## src/rtl/audio_sample_fifo.sv

```systemverilog
// audio_sample_fifo
//   Sample buffer between the op decoder and the I2S sender, on mon_clk.
//   Stores 32-bit stereo words (L=[31:16], R=[15:0]) and pops one per I2S
//   frame request, returning silence when no data is available. Also drives
//   the sample request mode and credit-based request ticks to the host.
//
// Ports
//   mon_clk, reset        sole clock, synchronous active-high reset
//   wr_valid, wr_data     sample word push (pulse)
//   audio_starts          host started audio (pulse)
//   end_audio_sample      host ended audio (pulse)
//   rd_req                I2S frame needs a word (pulse)
//   rd_data, rd_valid     word presented one cycle after rd_req
//   level, empty, full    occupancy
//   request_mode          1 while filling or playing
//   request_tick          ask host for one sample (pulse)
//   overflow, underflow   dropped write / starved read (pulse)
//   ovf_count, unf_count  saturating event counters
//
// Build option
//   AUDIO_FIFO_STATS_EN   when defined, builds the ovf/unf counters;
//                         otherwise both counters are tied to 0.
module audio_sample_fifo #(
    parameter int unsigned DEPTH      = 16,
    parameter int unsigned AW         = 4,
    parameter int unsigned PRIME      = 8,
    parameter int unsigned HIGH_WATER = 12
) (
    input  logic          mon_clk,
    input  logic          reset,
    input  logic          wr_valid,
    input  logic [31:0]   wr_data,
    input  logic          audio_starts,
    input  logic          end_audio_sample,
    input  logic          rd_req,
    output logic [31:0]   rd_data,
    output logic          rd_valid,
    output logic [AW:0]   level,
    output logic          empty,
    output logic          full,
    output logic          request_mode,
    output logic          request_tick,
    output logic          overflow,
    output logic          underflow,
    output logic [15:0]   ovf_count,
    output logic [15:0]   unf_count
);
    localparam int unsigned DW = 32;
    localparam int unsigned LW = AW + 1;
    localparam int unsigned SW = AW + 2;

    typedef enum logic [1:0] {IDLE, FILL, PLAY, DRAIN} state_t;

    state_t        state;
    state_t        state_next;

    logic [DW-1:0] mem [DEPTH];
    logic [AW-1:0] wr_ptr;
    logic [AW-1:0] rd_ptr;
    logic [LW-1:0] pending;

    logic          is_empty;
    logic          is_full;
    logic          can_read;
    logic          active;
    logic          active_next;
    logic          pop;
    logic          push;
    logic          drop;
    logic          starve;
    logic          tick;
    logic [LW-1:0] level_next;
    logic [LW-1:0] pending_dec;

    // Datapath decisions from registered occupancy
    assign is_empty    = (level == '0);
    assign is_full     = (level == LW'(DEPTH));
    assign can_read    = (state == PLAY) || (state == DRAIN);
    assign active      = (state == FILL) || (state == PLAY);
    assign active_next = (state_next == FILL) || (state_next == PLAY);
    assign pop         = rd_req && can_read && !is_empty;
    // A simultaneous pop frees the slot, so a write into a full FIFO survives
    assign push        = wr_valid && (!is_full || pop);
    assign drop        = wr_valid && is_full && !pop;
    assign starve      = rd_req && can_read && is_empty;
    // No tick on the edge that leaves FILL/PLAY
    assign tick        = active && active_next &&
                         ((SW'(level) + SW'(pending)) < SW'(HIGH_WATER));
    assign pending_dec = (push && (pending != '0)) ? (pending - LW'(1)) : pending;

    // Occupancy after this edge
    always_comb begin
        level_next = level;
        if (push && !pop) begin
            level_next = level + LW'(1);
        end else if (pop && !push) begin
            level_next = level - LW'(1);
        end
    end

    // State register
    always_ff @(posedge mon_clk) begin
        if (reset) begin
            state <= IDLE;
        end else begin
            state <= state_next;
        end
    end

    // Next-state logic; end_audio_sample takes priority over audio_starts
    always_comb begin
        state_next = state;
        case (state)
            IDLE: begin
                if (audio_starts && !end_audio_sample) begin
                    state_next = FILL;
                end
            end
            FILL: begin
                if (end_audio_sample) begin
                    state_next = DRAIN;
                end else if (level >= LW'(PRIME)) begin
                    state_next = PLAY;
                end
            end
            PLAY: begin
                if (end_audio_sample) begin
                    state_next = DRAIN;
                end
            end
            DRAIN: begin
                if (audio_starts && !end_audio_sample) begin
                    state_next = FILL;
                end else if (is_empty) begin
                    state_next = IDLE;
                end
            end
            default: state_next = IDLE;
        endcase
    end

    // Pointers, occupancy, read port, pulses and credits
    always_ff @(posedge mon_clk) begin
        if (reset) begin
            wr_ptr       <= '0;
            rd_ptr       <= '0;
            level        <= '0;
            empty        <= 1'b1;
            full         <= 1'b0;
            rd_data      <= '0;
            rd_valid     <= 1'b0;
            overflow     <= 1'b0;
            underflow    <= 1'b0;
            request_mode <= 1'b0;
            request_tick <= 1'b0;
            pending      <= '0;
        end else begin
            if (push) begin
                wr_ptr <= wr_ptr + AW'(1);
            end
            if (pop) begin
                rd_ptr <= rd_ptr + AW'(1);
            end
            level     <= level_next;
            empty     <= (level_next == '0);
            full      <= (level_next == LW'(DEPTH));
            rd_valid  <= rd_req;
            if (rd_req) begin
                rd_data <= pop ? mem[rd_ptr] : '0;
            end
            overflow     <= drop;
            underflow    <= starve;
            request_mode <= active;
            request_tick <= tick;
            if (!active_next) begin
                pending <= '0;
            end else begin
                pending <= pending_dec + LW'(tick);
            end
        end
    end

    // Sample storage (contents need no reset)
    always_ff @(posedge mon_clk) begin
        if (push) begin
            mem[wr_ptr] <= wr_data;
        end
    end

`ifdef AUDIO_FIFO_STATS_EN
    // Saturating event counters, cleared only by reset
    always_ff @(posedge mon_clk) begin
        if (reset) begin
            ovf_count <= '0;
            unf_count <= '0;
        end else begin
            if (drop && (ovf_count != 16'hFFFF)) begin
                ovf_count <= ovf_count + 16'd1;
            end
            if (starve && (unf_count != 16'hFFFF)) begin
                unf_count <= unf_count + 16'd1;
            end
        end
    end
`else
    assign ovf_count = '0;
    assign unf_count = '0;
`endif

endmodule

```

## config.mk

```make
export PLATFORM = ihp-sg13g2
export DESIGN_NAME = audio_sample_fifo
export DESIGN_NICKNAME = d
export VERILOG_FILES = /design/src/rtl/audio_sample_fifo.sv
export SDC_FILE = /design/constraint.sdc
export NUM_CORES = 1
export LEC_CHECK = 0
export BUFFER_PORTS_ARGS = -buffer_cell sg13g2_buf_1
export CORE_UTILIZATION = 60
export CTS_CLUSTER_DIAMETER = 30
export CTS_CLUSTER_SIZE = 8
export DETAILED_ROUTE_END_ITERATION = 6
export PLACE_DENSITY = 0.83
export REMOVE_ABC_BUFFERS = 1
export SYNTH_ARGS = -nofsm -noshare
export SYNTH_HDL_FRONTEND = slang
export SYNTH_SLANG_ARGS = --single-unit
```

## constraint.sdc

```tcl
create_clock -name mon_clk -period 1.65 [get_ports mon_clk]
set_clock_uncertainty 0.05 [all_clocks]
set_input_delay 0.165 -clock mon_clk [delete_from_list [all_inputs] [get_ports mon_clk]]
set_output_delay 0.165 -clock mon_clk [all_outputs]
set_load 0.01 [all_outputs]
```

==> impl_metrics.toml <==
[finish]
drive_gt1_share_pct = 15.9
finalInstanceArea_um2 = 65400
synthToLayoutAreaGrowth_pct = 33.0
layout_common_cells = "575 x tiehi, 572 x dfrbpq_1, 516 x mux2_1, 228 x buf_1, 210 x buf_16"
layout_commonest_cell = "tiehi"
layout.nets = 2719
utilization_pct = 80.8
diodes = 0

[global_routing]
grt_max_degree = 17
grt_pass1_wl_mm = 165
grt.total_usage_pct = 14.2
overflow = 0
antenna_found_initial = 0
first_global_vias = 19000

[logic_synthesis]
ys.warnings.count = 1
synth_xor_area_share_pct = 0.384
synth_seq_cells = 575
avgSynthCellArea_um2 = 28.5
synthSimpleGateAreaFrac_pct = 2.21
syn_inst = 1724
synth_area_um2 = 49200
synth_comb_area_leader = "multiplexers"
ys_types = 37
synth.area.mux_share_pct = 31.4
synth_compound_area_share_pct = 1.39
ys.flop_type = "dfrbpq_1"
ys_seq_area_share_pct = 57.3

[outcome]
violations = "max-fanout violations, negative setup slack"
status = "finished, violations left"

[sta]
finalSetupViolations = 52
fin_ws_ns = -0.0924
whs_ns = 0.0344
hold_viol_final = 0
fin_crit_sh_pct = 106
max_clock_freq_mhz = 574
worst_pin_slew_ns = 0.502
drv_slew = 0
slew_headroom_pct = 80.0
drv_fanout = 1
rsz0062_at_grt = "true"
finalCriticalPeriod_ns = 1.74
tns_ns = -1.71

[die]
io_pins = 114
num_tap_cells = 0
die_x_um = 321
coreArea_um2 = 81000
dieArea_um2 = 103000
initial_core_util_pct = 60.7
die_h_um = 321
num_rows = 75

[cts]
cts_tree = "built"
cts_sinks = 575
cts-htree-levels = 5
clk_latency_ns = 0.40
clockRootBuffer = "buf_16"
clockBufferDepth = 4
numCtsBuffers = 191
clk_pin_slew_ns = 0.02

[placed_design]
hpwlAfterDp_mm = 62.5
placed_cell_area_um2 = 53700
portBuffers = 81
globalplace.congestion = 0.481

[worst_hold_path]
min_from = "wr_data[16]"
holdPathStages = 2
min_path_type = "input pin to flop"

[pwr]
power.leakage_nw = 1700
max-vdd-ir-drop_v = 0.00846
power_mw = 50.6
p_per_area_nw_per_um2 = 773

[setup_path]
r2r-end = "mem[1][12]"
end_kind = "flop"
crit_required_ns = 1.88
max_stage_delay_ns = 0.34
rrSetupSlack_ns = -0.07
r2r-start = "level[4]"
cp_cell_sequence = "dlygate4sd3_1, buf_1, nand2_2, nand3_1, buf_1, nand3_1, buf_1, nor4_2, buf_8, buf_1, mux2_1"
setup.worst_path.start_class = "input pin"
critical_path.startpoint = "rd_req"
critPathSlowestCell = "dlygate4sd3_1"
path_max_fanout = 7
cp_common_cell = "buf_1"
endpoint = "mem[1][12]"
critical_path_class = "input pin to flop"
reg2regPathDepth = 9
worstPathArrival_ns = 1.97

[drt]
wl_metal3_mm = 45.6
postRouteAntennaNets = 0
wirelength_metal2_mm = 65.6
via_count = 18700
drt_iter0_markers = 1693
post_drt_wl_per_cell_um = 43.0
dr.pass1.iters = 4
dr_wl_metal4_mm = 8.47
wl_mm = 120
drc = 0
viasPerCell = 6.72
top_layer_used = "Metal5"

[job]
max_cap_violations = 0
==> worst max-delay path: cells and delay by family <==
family	cells	cell delay, ns
multiplexers	1	0.19
AND/OR/NAND/NOR	4	0.58
buffers and inverters	6	1.03
==> cells in the mapped netlist (3+ instances only) <==
master,count,area share (%)
dfrbpq_1,575,57
mux2_1,516,19
mux4_1,160,12
buf_1,136,2.0
inv_1,37,0.41
a22oi_1,35,0.77
buf_8,35,1.7
buf_2,25,0.46
nor2_1,24,0.35
buf_16,22,2.0
buf_4,22,0.65
nand2_1,15,0.22
a21oi_1,14,0.26
o21ai_1,12,0.22
nor3_1,11,0.20
nand2b_1,9,0.17
nand3_1,9,0.17
nor3_2,8,0.27
xnor2_1,7,0.21
nor2b_1,6,0.11
xor2_1,6,0.18
and3_1,4,0.10
nand4_1,4,0.089
nor4_1,4,0.089
or3_1,4,0.10
a21o_1,3,0.077
and2_1,3,0.055
nand3b_1,3,0.077
nor2_2,3,0.066
==> power breakdown <==
group	switching (mW)	internal [mW]	total, mW
logic	1.19	1.39	2.58
registers	0.638	20.7	21.4
clock network	7.18	19.5	26.6
==> sequential cells by signal, indices dropped and copies added, names as in the netlist, 2 cells and up, named ones only <==
name and flops:
rd_data 32, state 2, pending 5, wr_ptr 4, rd_ptr 4, mem 512, level 5
==> final cells by class <==
class | instances | area [µm²]
inverters | 39 | 216
repair buffers | 399 | 4680
fillers | 2257 | 15600
clock inverters | 70 | 513
multi-input cells | 868 | 17500
tie cells | 607 | 4410
flip-flops and latches | 575 | 28200
clock buffers | 231 | 9960
==> cell families (layout without fill, tap and decap cells) <==
| group | count (synthesis) | count (layout) |
|---|---|---|
| AOI/OAI and AO/OA | 66 | 66 |
| xor gates and xnor gates | 13 | 13 |
| buffers and inverters | 279 | 739 |
| DFF | 575 | 575 |
| muxes | 676 | 676 |
| other | 2 | 607 |
| and+or+nand+nor | 113 | 113 |
==> per-layer routing <==
layer / GRT usage (%) / vias to the layer above
Metal1: - / 8332
Metal2: 38.7 / 9494
Metal3: 19.3 / 891
Metal4: 0.998 / 18
Metal5: 0 / -
==> how the worst min path moves through the flow <==
stage	end	slack (ns)
after floorplan	wr_ptr[3]	0.17
after global placement	pending[4]	0.23
after detailed placement	rd_data[17]	0.24
after CTS	mem[15][16]	0.003
after global routing	mem[11][16]	0.005
final	mem[14][16]	0.03
==> metrics by stage <==
step,worst slack (ns),std cells
3_5_place_dp,0.0398,2428
4_1_cts,0.00327,2760
3_3_place_gp,0.0708,2428
2_1_floorplan,-3.29,2089
5_1_grt,-0.136,2789
6_report,-0.0924,2789
==> timing repair <==
action                     4_1_cts  5_1_grt
pin swaps                        1       12
hold endpoints to repair        81        0
setup buffers                    1       33
gates resized for setup          1       65
hold buffers                    30        0
setup endpoints to repair       20      390
No activity file was read; power rests on OpenSTA's default activity.
